<file path="src/rtl/smg_pkg.sv">
// Shared constants for the seven-segment scanner: active-high glyphs (bit0=a .. bit6=g) and FSM states.
// The A-F hex glyphs exist only when SMG_HEX_EN is defined.
package smg_pkg;

  localparam int NIB_W = 4;

  typedef enum logic [1:0] {
    ST_IDLE  = 2'd0,
    ST_SHIFT = 2'd1,
    ST_LATCH = 2'd2
  } conv_state_e;

  localparam logic [6:0] GLYPH_0     = 7'h3F;
  localparam logic [6:0] GLYPH_1     = 7'h06;
  localparam logic [6:0] GLYPH_2     = 7'h5B;
  localparam logic [6:0] GLYPH_3     = 7'h4F;
  localparam logic [6:0] GLYPH_4     = 7'h66;
  localparam logic [6:0] GLYPH_5     = 7'h6D;
  localparam logic [6:0] GLYPH_6     = 7'h7D;
  localparam logic [6:0] GLYPH_7     = 7'h07;
  localparam logic [6:0] GLYPH_8     = 7'h7F;
  localparam logic [6:0] GLYPH_9     = 7'h6F;
  localparam logic [6:0] GLYPH_A     = 7'h77;
  localparam logic [6:0] GLYPH_B     = 7'h7C;
  localparam logic [6:0] GLYPH_C     = 7'h39;
  localparam logic [6:0] GLYPH_D     = 7'h5E;
  localparam logic [6:0] GLYPH_E     = 7'h79;
  localparam logic [6:0] GLYPH_F     = 7'h71;
  localparam logic [6:0] GLYPH_DASH  = 7'h40;
  localparam logic [6:0] GLYPH_BLANK = 7'h00;

  function automatic logic [6:0] glyph(input logic [NIB_W-1:0] nib);
    logic [6:0] g;
    case (nib)
      4'd0:    g = GLYPH_0;
      4'd1:    g = GLYPH_1;
      4'd2:    g = GLYPH_2;
      4'd3:    g = GLYPH_3;
      4'd4:    g = GLYPH_4;
      4'd5:    g = GLYPH_5;
      4'd6:    g = GLYPH_6;
      4'd7:    g = GLYPH_7;
      4'd8:    g = GLYPH_8;
      4'd9:    g = GLYPH_9;
`ifdef SMG_HEX_EN
      4'd10:   g = GLYPH_A;
      4'd11:   g = GLYPH_B;
      4'd12:   g = GLYPH_C;
      4'd13:   g = GLYPH_D;
      4'd14:   g = GLYPH_E;
      4'd15:   g = GLYPH_F;
`endif
      default: g = GLYPH_BLANK;
    endcase
    return g;
  endfunction

endpackage

</file>
<file path="src/rtl/smg_bin2bcd.sv">
// Serial double-dabble converter: start in IDLE, BIN_W shift cycles, done pulses for one LATCH cycle.
// state | meaning:  IDLE | waiting for start;  SHIFT | add-3 then shift one bit;  LATCH | bcd_o valid, done_o high
module smg_bin2bcd
  import smg_pkg::*;
#(
  parameter int DIGITS = 4,
  parameter int BIN_W  = 14
) (
  input  logic                        clk_i,
  input  logic                        rst_i,
  input  logic                        start_i,
  input  logic [BIN_W-1:0]            bin_i,
  output logic                        busy_o,
  output logic                        done_o,
  output logic                        ovf_o,
  output logic [NIB_W*(DIGITS+1)-1:0] bcd_o
);

  localparam int BCD_W = NIB_W * (DIGITS + 1);
  localparam int CNT_W = $clog2(BIN_W + 1);
  localparam longint unsigned LIMIT = 64'(10 ** DIGITS);

  conv_state_e        state_q, state_d;
  logic [CNT_W-1:0]   cnt_q, cnt_d;
  logic [BIN_W-1:0]   bin_q, bin_d;
  logic [BCD_W-1:0]   bcd_q, bcd_d;
  logic               ovf_q, ovf_d;
  logic [BCD_W-1:0]   adj;

  always_ff @(posedge clk_i) begin
    if (rst_i) begin
      state_q <= ST_IDLE;
      cnt_q   <= '0;
      bin_q   <= '0;
      bcd_q   <= '0;
      ovf_q   <= 1'b0;
    end else begin
      state_q <= state_d;
      cnt_q   <= cnt_d;
      bin_q   <= bin_d;
      bcd_q   <= bcd_d;
      ovf_q   <= ovf_d;
    end
  end

  always_comb begin
    state_d = state_q;
    cnt_d   = cnt_q;
    bin_d   = bin_q;
    bcd_d   = bcd_q;
    ovf_d   = ovf_q;
    adj     = bcd_q;
    case (state_q)
      ST_IDLE: begin
        if (start_i) begin
          bin_d   = bin_i;
          bcd_d   = '0;
          ovf_d   = (64'(bin_i) >= LIMIT);
          cnt_d   = CNT_W'(BIN_W - 1);
          state_d = ST_SHIFT;
        end
      end
      ST_SHIFT: begin
        for (int i = 0; i < DIGITS + 1; i++) begin
          if (adj[i*NIB_W +: NIB_W] >= NIB_W'(5))
            adj[i*NIB_W +: NIB_W] = adj[i*NIB_W +: NIB_W] + NIB_W'(3);
        end
        // The extra top nibble absorbs out-of-range values; its carry-out is dropped
        bcd_d = BCD_W'({adj, bin_q[BIN_W-1]});
        bin_d = bin_q << 1;
        if (cnt_q == '0) state_d = ST_LATCH;
        else             cnt_d   = cnt_q - CNT_W'(1);
      end
      ST_LATCH: state_d = ST_IDLE;
      default:  state_d = ST_IDLE;
    endcase
  end

  assign busy_o = (state_q != ST_IDLE);
  assign done_o = (state_q == ST_LATCH);
  assign ovf_o  = ovf_q;
  assign bcd_o  = bcd_q;

endmodule

</file>
<file path="src/rtl/smg_scan_bcd.sv">
// Binary-to-BCD seven-segment scanner with leading-zero blanking, decimal points and overflow dashes.
// Define SMG_HEX_EN to allow raw-hex loads (hex_mode_i) and the A-F glyphs.
module smg_scan_bcd
  import smg_pkg::*;
#(
  parameter int DIGITS      = 4,
  parameter int BIN_W       = 14,
  parameter int SCAN_DIV    = 50000,
  parameter int SEG_ACT_LOW = 1,
  parameter int WEI_ACT_LOW = 1
) (
  input  logic              clk_i,
  input  logic              rst_i,
  input  logic [BIN_W-1:0]  val_in_i,
  input  logic              val_load_i,
  input  logic [DIGITS-1:0] dp_sel_i,
  input  logic              blank_lz_i,
  input  logic              hex_mode_i,
  output logic              busy_o,
  output logic              ovf_o,
  output logic [6:0]        smg_duan_o,
  output logic [DIGITS-1:0] smg_wei_o,
  output logic              dp_o
);

  localparam int   DISP_W   = NIB_W * DIGITS;
  localparam int   IDX_W    = (DIGITS > 1) ? $clog2(DIGITS) : 1;
  localparam int   SCAN_W   = $clog2(SCAN_DIV);
  localparam logic SEG_LOW  = (SEG_ACT_LOW != 0);
  localparam logic WEI_LOW  = (WEI_ACT_LOW != 0);

  logic                        conv_start, conv_busy, conv_done, conv_ovf;
  logic [NIB_W*(DIGITS+1)-1:0] conv_bcd;
  logic                        hex_load;

  logic [DISP_W-1:0] disp_q, disp_d;
  logic              ovf_q, ovf_d;
  logic [SCAN_W-1:0] scan_cnt_q, scan_cnt_d;
  logic [IDX_W-1:0]  idx_q, idx_d;
  logic [6:0]        duan_q, duan_d;
  logic [DIGITS-1:0] wei_q, wei_d;
  logic              dp_q, dp_d;

  logic [DIGITS-1:0] blank;
  logic              lz_run;
  logic [NIB_W-1:0]  nib;
  logic [6:0]        seg;
  logic              dp_on;
  logic [DIGITS-1:0] wei_on;

`ifdef SMG_HEX_EN
  logic [DISP_W-1:0] hex_val;
  logic [NIB_W-1:0]  unused_bcd_top;
  assign hex_load       = val_load_i & hex_mode_i & ~conv_busy;
  assign unused_bcd_top = conv_bcd[NIB_W*(DIGITS+1)-1 -: NIB_W];
  if (BIN_W >= DISP_W) begin : g_hex_trunc
    assign hex_val = val_in_i[DISP_W-1:0];
  end else begin : g_hex_pad
    assign hex_val = {{(DISP_W-BIN_W){1'b0}}, val_in_i};
  end
`else
  logic [NIB_W:0] unused_bits;
  assign hex_load    = 1'b0;
  assign unused_bits = {conv_bcd[NIB_W*(DIGITS+1)-1 -: NIB_W], hex_mode_i};
`endif

  assign conv_start = val_load_i & ~hex_load;

  smg_bin2bcd #(
    .DIGITS (DIGITS),
    .BIN_W  (BIN_W)
  ) u_bin2bcd (
    .clk_i   (clk_i),
    .rst_i   (rst_i),
    .start_i (conv_start),
    .bin_i   (val_in_i),
    .busy_o  (conv_busy),
    .done_o  (conv_done),
    .ovf_o   (conv_ovf),
    .bcd_o   (conv_bcd)
  );

  always_comb begin
    disp_d = disp_q;
    ovf_d  = ovf_q;
    if (conv_done) begin
      disp_d = conv_bcd[DISP_W-1:0];
      ovf_d  = conv_ovf;
    end
`ifdef SMG_HEX_EN
    else if (hex_load) begin
      disp_d = hex_val;
      ovf_d  = 1'b0;
    end
`endif
  end

  // Leading-zero run from the MSB; a set dp bit ends the run so "0." stays visible
  always_comb begin
    blank  = '0;
    lz_run = blank_lz_i;
    for (int i = DIGITS - 1; i > 0; i--) begin
      if (lz_run && (disp_q[i*NIB_W +: NIB_W] == '0) && !dp_sel_i[i]) blank[i] = 1'b1;
      else                                                             lz_run   = 1'b0;
    end
  end

  always_comb begin
    scan_cnt_d = scan_cnt_q + SCAN_W'(1);
    idx_d      = idx_q;
    if (scan_cnt_q == SCAN_W'(SCAN_DIV - 1)) begin
      scan_cnt_d = '0;
      idx_d      = (idx_q == IDX_W'(DIGITS - 1)) ? '0 : idx_q + IDX_W'(1);
    end
    nib = disp_q[idx_d*NIB_W +: NIB_W];
    if (ovf_q)             seg = GLYPH_DASH;
    else if (blank[idx_d]) seg = GLYPH_BLANK;
    else                   seg = glyph(nib);
    dp_on         = dp_sel_i[idx_d] & (ovf_q | ~blank[idx_d]);
    wei_on        = '0;
    wei_on[idx_d] = 1'b1;
    duan_d = seg ^ {7{SEG_LOW}};
    dp_d   = dp_on ^ SEG_LOW;
    wei_d  = wei_on ^ {DIGITS{WEI_LOW}};
  end

  always_ff @(posedge clk_i) begin
    if (rst_i) begin
      disp_q     <= '0;
      ovf_q      <= 1'b0;
      scan_cnt_q <= '0;
      idx_q      <= '0;
      duan_q     <= {7{SEG_LOW}};
      dp_q       <= SEG_LOW;
      wei_q      <= {DIGITS{WEI_LOW}};
    end else begin
      disp_q     <= disp_d;
      ovf_q      <= ovf_d;
      scan_cnt_q <= scan_cnt_d;
      idx_q      <= idx_d;
      duan_q     <= duan_d;
      dp_q       <= dp_d;
      wei_q      <= wei_d;
    end
  end

  assign busy_o     = conv_busy;
  assign ovf_o      = ovf_q;
  assign smg_duan_o = duan_q;
  assign smg_wei_o  = wei_q;
  assign dp_o       = dp_q;

endmodule

</file>
<file path="config.mk">
export PLATFORM = ihp-sg13g2
export DESIGN_NAME = smg_scan_bcd
export DESIGN_NICKNAME = d
export VERILOG_FILES = /design/src/rtl/smg_pkg.sv /design/src/rtl/smg_bin2bcd.sv /design/src/rtl/smg_scan_bcd.sv
export SDC_FILE = /design/constraint.sdc
export NUM_CORES = 1
export LEC_CHECK = 0
export BUFFER_PORTS_ARGS = -buffer_cell sg13g2_buf_2
export CORE_MARGIN = 30
export CORE_UTILIZATION = 30
export CTS_BUF_LIST = sg13g2_buf_16
export CTS_CLUSTER_SIZE = 6
export DETAILED_ROUTE_END_ITERATION = 10
export GPL_TIMING_DRIVEN = 0
export PLACE_DENSITY_LB_ADDON = 0.1
export SYNTH_ARGS = -nofsm -noshare
export SYNTH_HDL_FRONTEND = slang
export SYNTH_HIERARCHICAL = 1
export SYNTH_SLANG_ARGS = --single-unit
</file>
<file path="constraint.sdc">
create_clock -name clk_i -period 1.8 [get_ports clk_i]
set_input_delay 0.09 -clock clk_i [delete_from_list [all_inputs] [get_ports clk_i]]
set_output_delay 0.09 -clock clk_i [all_outputs]
set_load 0.005 [all_outputs]
</file>
==> run summary, run 1 <==
Outcome: finished, violations left
Violated checks: max-fanout violations
Gr usage total: 3.96%
IO Port Bufs: 34
Layer with the highest usage: Metal2
Share of cells above drive strength 1: 13.3%
Sequential power share: 53.8%
Reg-to-Reg Start: scan_cnt_q[0]
Metal3 usage: 6.76%
WHS Endpoint: ovf_o
Starting density of the core: 30.7%
Detailed Place HPWL: 10.7 mm
Vias per cell: 5.31
Critical path endpoint category: flip-flop
Final #Nets: 668
Setup CP Type: reg2reg
Drt wl/cell: 21.3 um
Post-DRT Antenna Nets: 0
Reg2Reg Depth: 11
Worst slew margin: 89.4%
Worst Hold Slack: 0.117 ns
Vias in the first global route: 3600
WHS Path Cells: 2
H-tree lvl count: 4
Die Area: 49200 um^2
Final slew viol count: 0
Unrepaired setup endpoints after global routing: yes
Switching Fraction: 15.8%
Fmax: 568 MHz
CTS tree: built
Final Util: 38.9%
Synth warnings: 4
Slew @ Worst Pin: 0.266 ns
Worst-path cell chain: and4_1, nand4_1, buf_4, nor2_2, mux2_2, a221oi_1, buf_4, buf_8, a21o_1, a221oi_1, o21ai_1
First-pass GRT wire length: 22.2 mm
Worst EP arrival: 1.84 ns
TAP cells: 0
# Max-Cap Violations: 0
Clock share of power: 41.1%
CP Launch Type: flip-flop
# IOs: 37
DP Area: 8900 um^2
Die H: 222 um
Power per cell area: 487 nW/um^2
DRC Markers: 0
Leakage: 1020 nW
Gate power share: 5.0%
Final Hold Viols: 0
# setup viols final: 0
Largest net degree at the start of global routing: 17
Metal2 Usage GRT: 9.32%
P_int: 4.08 mW
Die Width: 222 um
Crit path time final: 1.76 ns
Fillers: 1651
R2R Path End: smg_duan_o[6]
Num CTS Buffers: 17
CP bufs+invs: 3
Worst-Skew Late Latency: 0.22 ns
Post-Layout Inst Area: 9960 um^2
Via count: 3480
Clock Tree Root: buf_16
Layout area overhead: 26.8%
DP Cell Count: 610
Mapped cell area: 7850 um^2
DRT iter0 DRCs: 120
Drt total wl: 14.0 mm
Final period util: 97.8%
Syn_area_per_cell: 16.6 um^2
VDD IR-drop max: 0.00962 V
Max-fanout violation count: 1
Worst clock skew: 0.00409 ns
Core footprint: 25600 um^2
Std-Cell Rows: 42
R2R setup slack: 0.04 ns
Critical path's slowest cell: mux2_2
First-pass iteration count of the detailed router: 4
Post-Synthesis Cells: 474
Clk sinks: 84
P_sw: 0.769 mW
Clock buffer depth: 2
Max FO, Critical Path: 7
Routability cong.: 0.501
GRT overflow: 0
Slowest stage delay, CP: 0.21 ns
Worst Hold Class: in2reg
Metal4 Use GR: 0%
Number of antenna violations at the first check in global routing: 0
CP delay by family, top: compound AO/OA/AOI/OAI gates
Diode count: 0
Min-Delay Startpoint: rst_i
Clock transition at path regs: 0.02 ns
Final Non-Filler Cells: 655
Data required, critical path: 1.88 ns
final cells by class:
cell class,instances,area (um^2),area share (%)
timing repair buffer,70,644,6.47
multi-input combinational,333,3300,33.2
clock inverter,12,65.3,0.656
tie,84,610,6.12
buffer,26,285,2.86
clock buffer,17,771,7.74
inverter,29,158,1.58
sequential,84,4120,41.4
worst max-delay path by stage:
| stage | start | endpoint | slack, ns | cells past startpoint |
|---|---|---|---|---|
| detailed placement | scan_cnt_q[1] | smg_duan_o[6] | -0.30 | 10 |
| global placement | scan_cnt_q[1] | smg_duan_o[6] | -0.16 | 9 |
| global route | scan_cnt_q[0] | smg_duan_o[6] | -0.11 | 13 |
| finish | scan_cnt_q[0] | smg_duan_o[6] | 0.04 | 11 |
| floorplan | scan_cnt_q[1] | smg_duan_o[4] | 0.19 | 9 |
| CTS | scan_cnt_q[3] | smg_duan_o[0] | 0.0002 | 11 |
power by group through the flow:
stage / Clock (mW) / Sequential (mW) / Combinational, mW
after floorplan: 0 / 2.62 / 0.168
after global placement: 0 / 2.63 / 0.233
after detailed placement: 0 / 2.63 / 0.242
after CTS: 2.05 / 2.61 / 0.243
after global routing: 2.12 / 2.62 / 0.275
final: 2.00 / 2.61 / 0.244
registers in the layout, summed over array words and instances (netlist names):
register,count
scan_cnt_q,16
u_bin2bcd/ovf_o,1
u_bin2bcd/bin_q,14
disp_q,16
u_bin2bcd/bcd_o,16
dp_o,1
smg_wei_o,4
ovf_o,1
idx_q,2
u_bin2bcd/cnt_q,4
u_bin2bcd/state_q,2
smg_duan_o,7
metal layers:
layer | vias up | routed length (um)
Metal5 | - | 0
Metal1 | 1952 | -
Metal2 | 1496 | 7450
Metal3 | 32 | 6400
Metal4 | 0 | 123
placed cells by master, fill, tap and decap left out, types with 2 or more instances in the layout:
| master | count |
|---|---|
| nand3_1 | 11 |
| nor3_2 | 2 |
| buf_2 | 41 |
| dfrbpq_1 | 80 |
| or2_1 | 9 |
| buf_8 | 7 |
| and2_1 | 11 |
| mux2_1 | 14 |
| xor2_1 | 10 |
| nor4_1 | 9 |
| nor3_1 | 5 |
| buf_16 | 17 |
| buf_4 | 6 |
| and4_1 | 3 |
| dfrbpq_2 | 4 |
| nor2b_2 | 2 |
| nor2b_1 | 8 |
| nand2_1 | 40 |
| nand4_1 | 4 |
| buf_1 | 42 |
| a221oi_1 | 6 |
| a22oi_1 | 23 |
| xnor2_1 | 10 |
| a21oi_2 | 5 |
| o21ai_1 | 38 |
| tiehi | 84 |
| nor2_2 | 2 |
| a21oi_1 | 35 |
| inv_1 | 41 |
| or3_1 | 2 |
| a21o_1 | 4 |
| nand2b_1 | 29 |
| nor2_1 | 48 |
metrics by stage:
| step | TNS (ns) | worst slack [ns] | total power, mW |
|---|---|---|---|
| after CTS | 0 | 0.000236 | 4.90 |
| final | 0 | 0.0389 | 4.85 |
| after global routing | -0.431 | -0.110 | 5.01 |
| after detailed placement | -1.77 | -0.305 | 2.87 |
| after global placement | -0.767 | -0.158 | 2.86 |
| after floorplan | 0 | 0.187 | 2.79 |
what timing repair did:
| action | 4_1_cts | 5_1_grt |
|---|---|---|
| pin swaps | 7 | 8 |
| setup endpoints to repair | 7 | 7 |
| gates resized for setup | 6 | 15 |
| setup buffers | 5 | 11 |
| hold buffers | 0 | 0 |
| gates cloned | 0 | 0 |
| endpoints found under the hold margin | 0 | 0 |
Note: power is estimated with default switching activity, not from simulation.
==> run 2, diff against run 1 <==
CELL_PAD_IN_SITES_DETAIL_PLACEMENT = 1   (was not set)
CELL_PAD_IN_SITES_GLOBAL_PLACEMENT = 2   (was not set)
CORE_ASPECT_RATIO = 0.75   (was not set)
==> run 2 against run 1 <==
The run ends with max-fanout violations, negative setup slack unresolved. Sequential power about the same. Design area decreased by 0.18%. Non-clock buffer count unchanged. Fmax decreased by 3.4%. Sequential share of layout area increased by 0.076 points. Wire length increased by 18%. Clock skew increased by 0.0031 ns. Hold slack improved by 0.0099 ns. Critical path type unchanged. Combinational power increased by 5%. Largest cell class unchanged. Die area increased by 0.41%. Register-to-register slack got worse by 0.06 ns. Global-route usage increased by 0.65 points.
==> run summary, run 2 (synthesis gave the netlist of run 1 again) <==
Outcome: finished, violations left
Violated checks: max-fanout violations, negative setup slack
First-pass GRT wire length: 25.8 mm (+16%)
Worst-path cell chain: and4_1, nand4_1, buf_4, nor2_2, mux2_2, a221oi_1, buf_2, buf_2, inv_2, a221oi_1, o21ai_1
Power per cell area: 491 nW/um^2 (+0.75%)
Data required, critical path: 1.89 ns (about the same)
Std-Cell Rows: 37 (-12%)
CP Launch Type: flip-flop
Routability cong.: 0.489 (-2.4%)
Pre-CTS worst setup slack: -0.383 ns (-0.0781 ns)
Drt total wl: 16.5 mm (+18%)
TAP cells: 0 (unchanged)
Diode count: 0 (unchanged)
DRT iter0 DRCs: 81 (-33%)
CTS tree: built
Slowest stage delay, CP: 0.24 ns (+0.03 ns)
Worst Hold Class: in2reg
CTS Hold Bufs: 0 (unchanged)
Vias in the first global route: 3973 (+10%)
Share of cells above drive strength 1: 13.7% (+0.46 points)
Post-DRT Antenna Nets: 0 (unchanged)
Clock transition at path regs: 0.03 ns (about the same)
Max-fanout violation count: 1 (unchanged)
Clock Tree Root: buf_16
Num CTS Buffers: 17 (unchanged)
Final slew viol count: 0 (unchanged)
DRC Markers: 0 (unchanged)
Number of antenna violations at the first check in global routing: 0 (unchanged)
# setup viols final: 3 (+3)
First-pass iteration count of the detailed router: 4 (unchanged)
Core footprint: 26000 um^2 (+1.7%)
Critical path endpoint category: flip-flop
Most frequent cells in the layout: tiehi, dfrbpq_1, nor2_1
Largest net degree at the start of global routing: 17 (unchanged)
Setup CP Type: reg2reg
Unrepaired setup endpoints after global routing: yes
Clock buffer depth: 2 (unchanged)
Final #Nets: 668 (unchanged)
Crit path time final: 1.82 ns (+0.0613 ns)
CP bufs+invs: 4 (+1)
Drt wl/cell: 25.2 um (+18%)
Final period util: 101% (+3.4 points)
Via count: 3579 (+2.8%)
Layout area overhead: 26.6%
Leakage: 1000 nW (-1.8%)
Most common cell after layout, fill and taps aside: tiehi
Worst-Skew Late Latency: 0.22 ns (about the same)
Worst slew margin: 88.3% (-1.1 points)
IO Port Bufs: 34 (unchanged)
DP Cell Count: 610 (unchanged)
Worst EP arrival: 1.92 ns (+0.08 ns)
Setup TNS: -0.0409 ns (-0.0409 ns)
GRT overflow: 0 (unchanged)
H-tree lvl count: 4 (unchanged)
VDD IR-drop max: 0.00561 V (-42%)
R2R setup slack: -0.02 ns (-0.06 ns)
Max FO, Critical Path: 4 (-3)
Clk sinks: 84 (unchanged)
Detailed Place HPWL: 12.8 mm (+20%)
Critical path's slowest cell: a221oi_1
Post-Layout Inst Area: 9940 um^2 (-0.18%)
CP delay by family, top: compound AO/OA/AOI/OAI gates
Gr usage total: 4.61% (+0.65 points)
Die H: 200 um (-9.8%)
Final Non-Filler Cells: 655 (unchanged)
Die Width: 247 um (+11%)
Starting density of the core: 30.2% (-0.52 points)
Vias per cell: 5.46 (+2.8%)
Fmax: 549 MHz (-3.4%)
Fillers: 1841 (+12%)
Worst clock skew: 0.00722 ns (+0.00314 ns)
Final WS setup: -0.0224 ns (-0.0613 ns)
Die Area: 49400 um^2 (+0.41%)
DP Area: 8900 um^2 (unchanged)
Slew @ Worst Pin: 0.293 ns (+0.0264 ns)
# Max-Cap Violations: 0 (unchanged)
Final Hold Viols: 0 (unchanged)
# IOs: 37 (unchanged)
==> run 2: changes by cell type in the layout (fill, tap and decap cells not counted), moves of 2 or more <==
cell     change
a21oi_2      -2
buf_8        -2
buf_2        +3
buf_1        -3
buf_4        +2
a21oi_1      +2
==> run 2: cell type report <==
cell class                 instances  area, um^2  share of cell area, %
buffer                            26         285                   2.87
multi-input combinational        333        3300                   33.2
sequential                        84        4120                   41.5
timing repair buffer              70         631                   6.35
inverter                          29         160                   1.61
tie                               84         610                   6.13
clock inverter                    12        65.3                  0.657
clock buffer                      17         771                   7.76
==> run 2: where the power goes <==
group | switching [mW] | total, mW | internal (mW)
clock | 0.627 | 2.01 | 1.38
sequential | 0.0284 | 2.61 | 2.59
combinational | 0.140 | 0.256 | 0.116
total | 0.796 | 4.88 | 4.08
==> run 2: through the flow <==
| step | util [%] | hold WS, ns | power [mW] |
|---|---|---|---|
| floorplan | - | 0.240 | 2.79 |
| global placement | 33.6 | 0.304 | 2.87 |
| detailed placement | 34.2 | 0.301 | 2.89 |
| CTS | 37.7 | 0.111 | 4.93 |
| global route | 38.2 | 0.121 | 5.04 |
| finish | 38.2 | 0.127 | 4.88 |
==> run 2: what timing repair did <==
item / 4_1_cts / 5_1_grt
resized for setup: 6 / 16
endpoints found under the setup margin: 7 / 7
pin swaps: 7 / 7
setup buffers: 8 / 8
==> run 2: layer usage <==
layer / vias up / wire (um) / global-route usage, %
Metal1: 1950 / - / -
Metal2: 1625 / 8260 / 9.96
Metal3: 4 / 8260 / 8.58
Metal4: 0 / 7 / 0
Metal5: - / 0 / 0
==> run 2: tightest hold or removal path, stage by stage <==
cell and delay, ns:
buf_2 0.06, nor2b_1 0.03, a21oi_1 0.08, o21ai_1 0.05
==> run 2: path summary, 6_finish.rpt <==
check	startpoint	endpoint	depth (start not counted)
hold reg to reg	disp_q[8]	disp_q[8]	2
setup / recovery	scan_cnt_q[0]	smg_duan_o[6]	11
setup reg to reg	scan_cnt_q[0]	smg_duan_o[6]	11
hold / removal	dp_sel_i[0]	dp_o	4
==> run 3, diff against run 2 <==
GPL_TIMING_DRIVEN = not set   (was 0)
==> run 3 against run 2 <==
The run ends with max-fanout violations unresolved. Hold slack worse by 0.021 ns. Sequential power is essentially flat. Die area unchanged. Sequential share of layout area about the same. Critical path type unchanged. Design area fell by 0.26%. Core utilization shrank 0.098 points. Clock skew is 0.0017 ns lower.
==> run summary, run 3 (synthesis gave the netlist of run 1 again) <==
Outcome: finished, violations left
Violated checks: max-fanout violations
Setup CP Type: reg2reg
R2R setup slack: 0.08 ns (+0.10 ns)
Worst Setup EP: smg_duan_o[6]
Clk sinks: 84 (unchanged)
Power per cell area: 489 nW/um^2 (-0.31%)
Max FO, Critical Path: 7 (+3)
Fmax: 582 MHz (+6.1%)
Die Width: 247 um (unchanged)
R2R Path End: smg_duan_o[6]
DRT iter0 DRCs: 104 (+28%)
Largest net degree at the start of global routing: 17 (unchanged)
CP Launch Type: flip-flop
# IOs: 37 (unchanged)
Post-DRT Antenna Nets: 0 (unchanged)
Routability cong.: 0.490 (+0.16%)
Via count: 3534 (-1.3%)
Final Hold Viols: 0 (unchanged)
Starting density of the core: 30.2% (unchanged)
Num CTS Buffers: 17 (unchanged)
Clock share of power: 41.5% (+0.3 points)
First-pass iteration count of the detailed router: 4 (unchanged)
Vias in the first global route: 3916 (-1.4%)
Clock Tree Root: buf_16
CTS tree: built
Drt total wl: 15.5 mm (-6.3%)
Final slew viol count: 0 (unchanged)
Critical path endpoint category: flip-flop
Final #Nets: 676 (+1.2%)
Core footprint: 26000 um^2 (unchanged)
Worst clock skew: 0.00552 ns (-0.00170 ns)
Worst setup startpoint: scan_cnt_q[1]
Clock buffer depth: 2 (unchanged)
Data required, critical path: 1.89 ns (about the same)
VDD IR-drop max: 0.00640 V (+14%)
Final Non-Filler Cells: 663 (+1.2%)
Leakage: 993 nW (-1.0%)
Max-fanout violation count: 1 (unchanged)
Reg-to-Reg Start: scan_cnt_q[1]
Detailed Place HPWL: 11.9 mm (-7.2%)
Sequential power share: 53.8% (+0.2 points)
Critical path's slowest cell: mux2_2
# setup viols final: 0 (-3)
Number of antenna violations at the first check in global routing: 0 (unchanged)
Clock transition at path regs: 0.02 ns (about the same)
Slowest stage delay, CP: 0.23 ns (about the same)
Unrepaired setup endpoints after global routing: yes
Worst-path cell chain: and4_1, nand4_1, buf_2, nor2_2, mux2_2, buf_1, a221oi_1, buf_2, a21o_1, a221oi_1, o21ai_1
Slew @ Worst Pin: 0.311 ns (+0.0189 ns)
IO Port Bufs: 35 (+2.9%)
# Max-Cap Violations: 0 (unchanged)
Most frequent cells in the layout: dfrbpq_1, tiehi, buf_1
Share of cells above drive strength 1: 12.1% (-1.7 points)
Area occupied by multi-input gates: 3300 um^2 (+0.11%)
DP Cell Count: 615 (+0.82%)
Crit path time final: 1.72 ns (-0.104 ns)
Gr usage total: 4.28% (-0.33 points)
DRC Markers: 0 (unchanged)
P_sw: 0.787 mW (-1.1%)
Final period util: 95.5% (-5.8 points)
Register Area: 4120 um^2 (-0.18%)
Fillers: 1880 (+2.1%)
Worst Hold Slack: 0.106 ns (-0.0206 ns)
Drt wl/cell: 23.4 um (-7.4%)
Worst Hold Class: in2reg
Switching Fraction: 16.2% (-0.092 points)
TAP cells: 0 (unchanged)
Gate power share: 4.7% (-0.5 points)
Layout area overhead: 26.2%
CTS Hold Bufs: 0 (unchanged)
First-pass GRT wire length: 24.5 mm (-4.9%)
H-tree lvl count: 4 (unchanged)
Reg2Reg Depth: 11 (unchanged)
Diode count: 0 (unchanged)
Std-Cell Rows: 37 (unchanged)
Worst slew margin: 87.6% (-0.76 points)
Die Area: 49400 um^2 (unchanged)
Vias per cell: 5.33 (-2.4%)
P_int: 4.06 mW (-0.46%)
GRT overflow: 0 (unchanged)
Die H: 200 um (unchanged)
Worst-Skew Late Latency: 0.22 ns (about the same)
Worst EP arrival: 1.81 ns (-0.11 ns)
Setup TNS: 0 ns (+0.0409 ns)
-- run 3: changes by cell type in the layout (fill, tap and decap cells not counted), moves of 2 or more --
| cell | previous run | this run |
|---|---|---|
| buf_8 | 5 | 3 |
| buf_4 | 8 | 1 |
| dfrbpq_1 | 80 | 84 |
| dfrbpq_2 | 4 | 0 |
| buf_2 | 44 | 47 |
| buf_1 | 39 | 53 |
-- run 3: worst min-delay path by stage --
stage,start,endpoint,slack [ns],cells past startpoint
finish,rst_i,u_bin2bcd/ovf_o,0.11,2
global placement,disp_q[8],disp_q[8],0.30,2
CTS,rst_i,u_bin2bcd/ovf_o,0.1,2
global route,rst_i,u_bin2bcd/ovf_o,0.10,2
detailed placement,disp_q[2],disp_q[2],0.31,2
floorplan,dp_sel_i[2],dp_o,0.24,3
-- run 3: worst max-delay path, delay by kind of cell, from the launching register on --
| family | cells | cell delay (ns) |
|---|---|---|
| AO/OA/AOI/OAI | 4 | 0.45 |
| buffers and inverters | 3 | 0.36 |
| flip-flops | 1 | 0.18 |
| multiplexers | 1 | 0.23 |
| AND/OR/NAND/NOR | 3 | 0.38 |
-- run 3: metrics by stage --
| stage | setup slack (ns) | total power, mW | util (%) | area, um^2 |
|---|---|---|---|---|
| after floorplan | 0.187 | 2.79 | - | 8450 |
| after global placement | 0.0207 | 2.86 | 34.0 | 8860 |
| after detailed placement | 0.00820 | 2.86 | 34.0 | 8860 |
| after CTS | 0.0104 | 4.90 | 37.2 | 9700 |
| after global routing | -0.0705 | 5.01 | 38.1 | 9920 |
| final | 0.0818 | 4.85 | 38.1 | 9920 |
-- run 3: cell type report --
type                    instances  share of cell area, %
clock inverters                12                  0.659
tie cells                      84                   6.15
inverters                      29                   1.59
flip-flops and latches         84                   41.5
clock buffers                  17                   7.78
multi-input cells             333                   33.3
repair buffers                104                   9.04
-- run 3: what timing repair did --
action                     CTS  global route
gates resized for setup      0            15
setup endpoints to repair    0             7
setup buffers                0            20
-- run 3: power by group through the flow --
stage / registers (mW) / logic (mW) / clock network [mW]
after detailed placement: 2.63 / 0.231 / 0
after CTS: 2.61 / 0.232 / 2.06
after global placement: 2.63 / 0.228 / 0
after global routing: 2.61 / 0.264 / 2.13
after floorplan: 2.62 / 0.168 / 0
final: 2.61 / 0.229 / 2.01
-- run 3: routing by layer --
layer	track usage (%)	share of wire, %	wire length (um)	vias to the layer above
Metal5	0	0	0	-
Metal2	9.91	52	8110	1551
Metal1	-	-	-	1965
Metal4	0	0.47	72	0
Metal3	7.48	47	7300	18
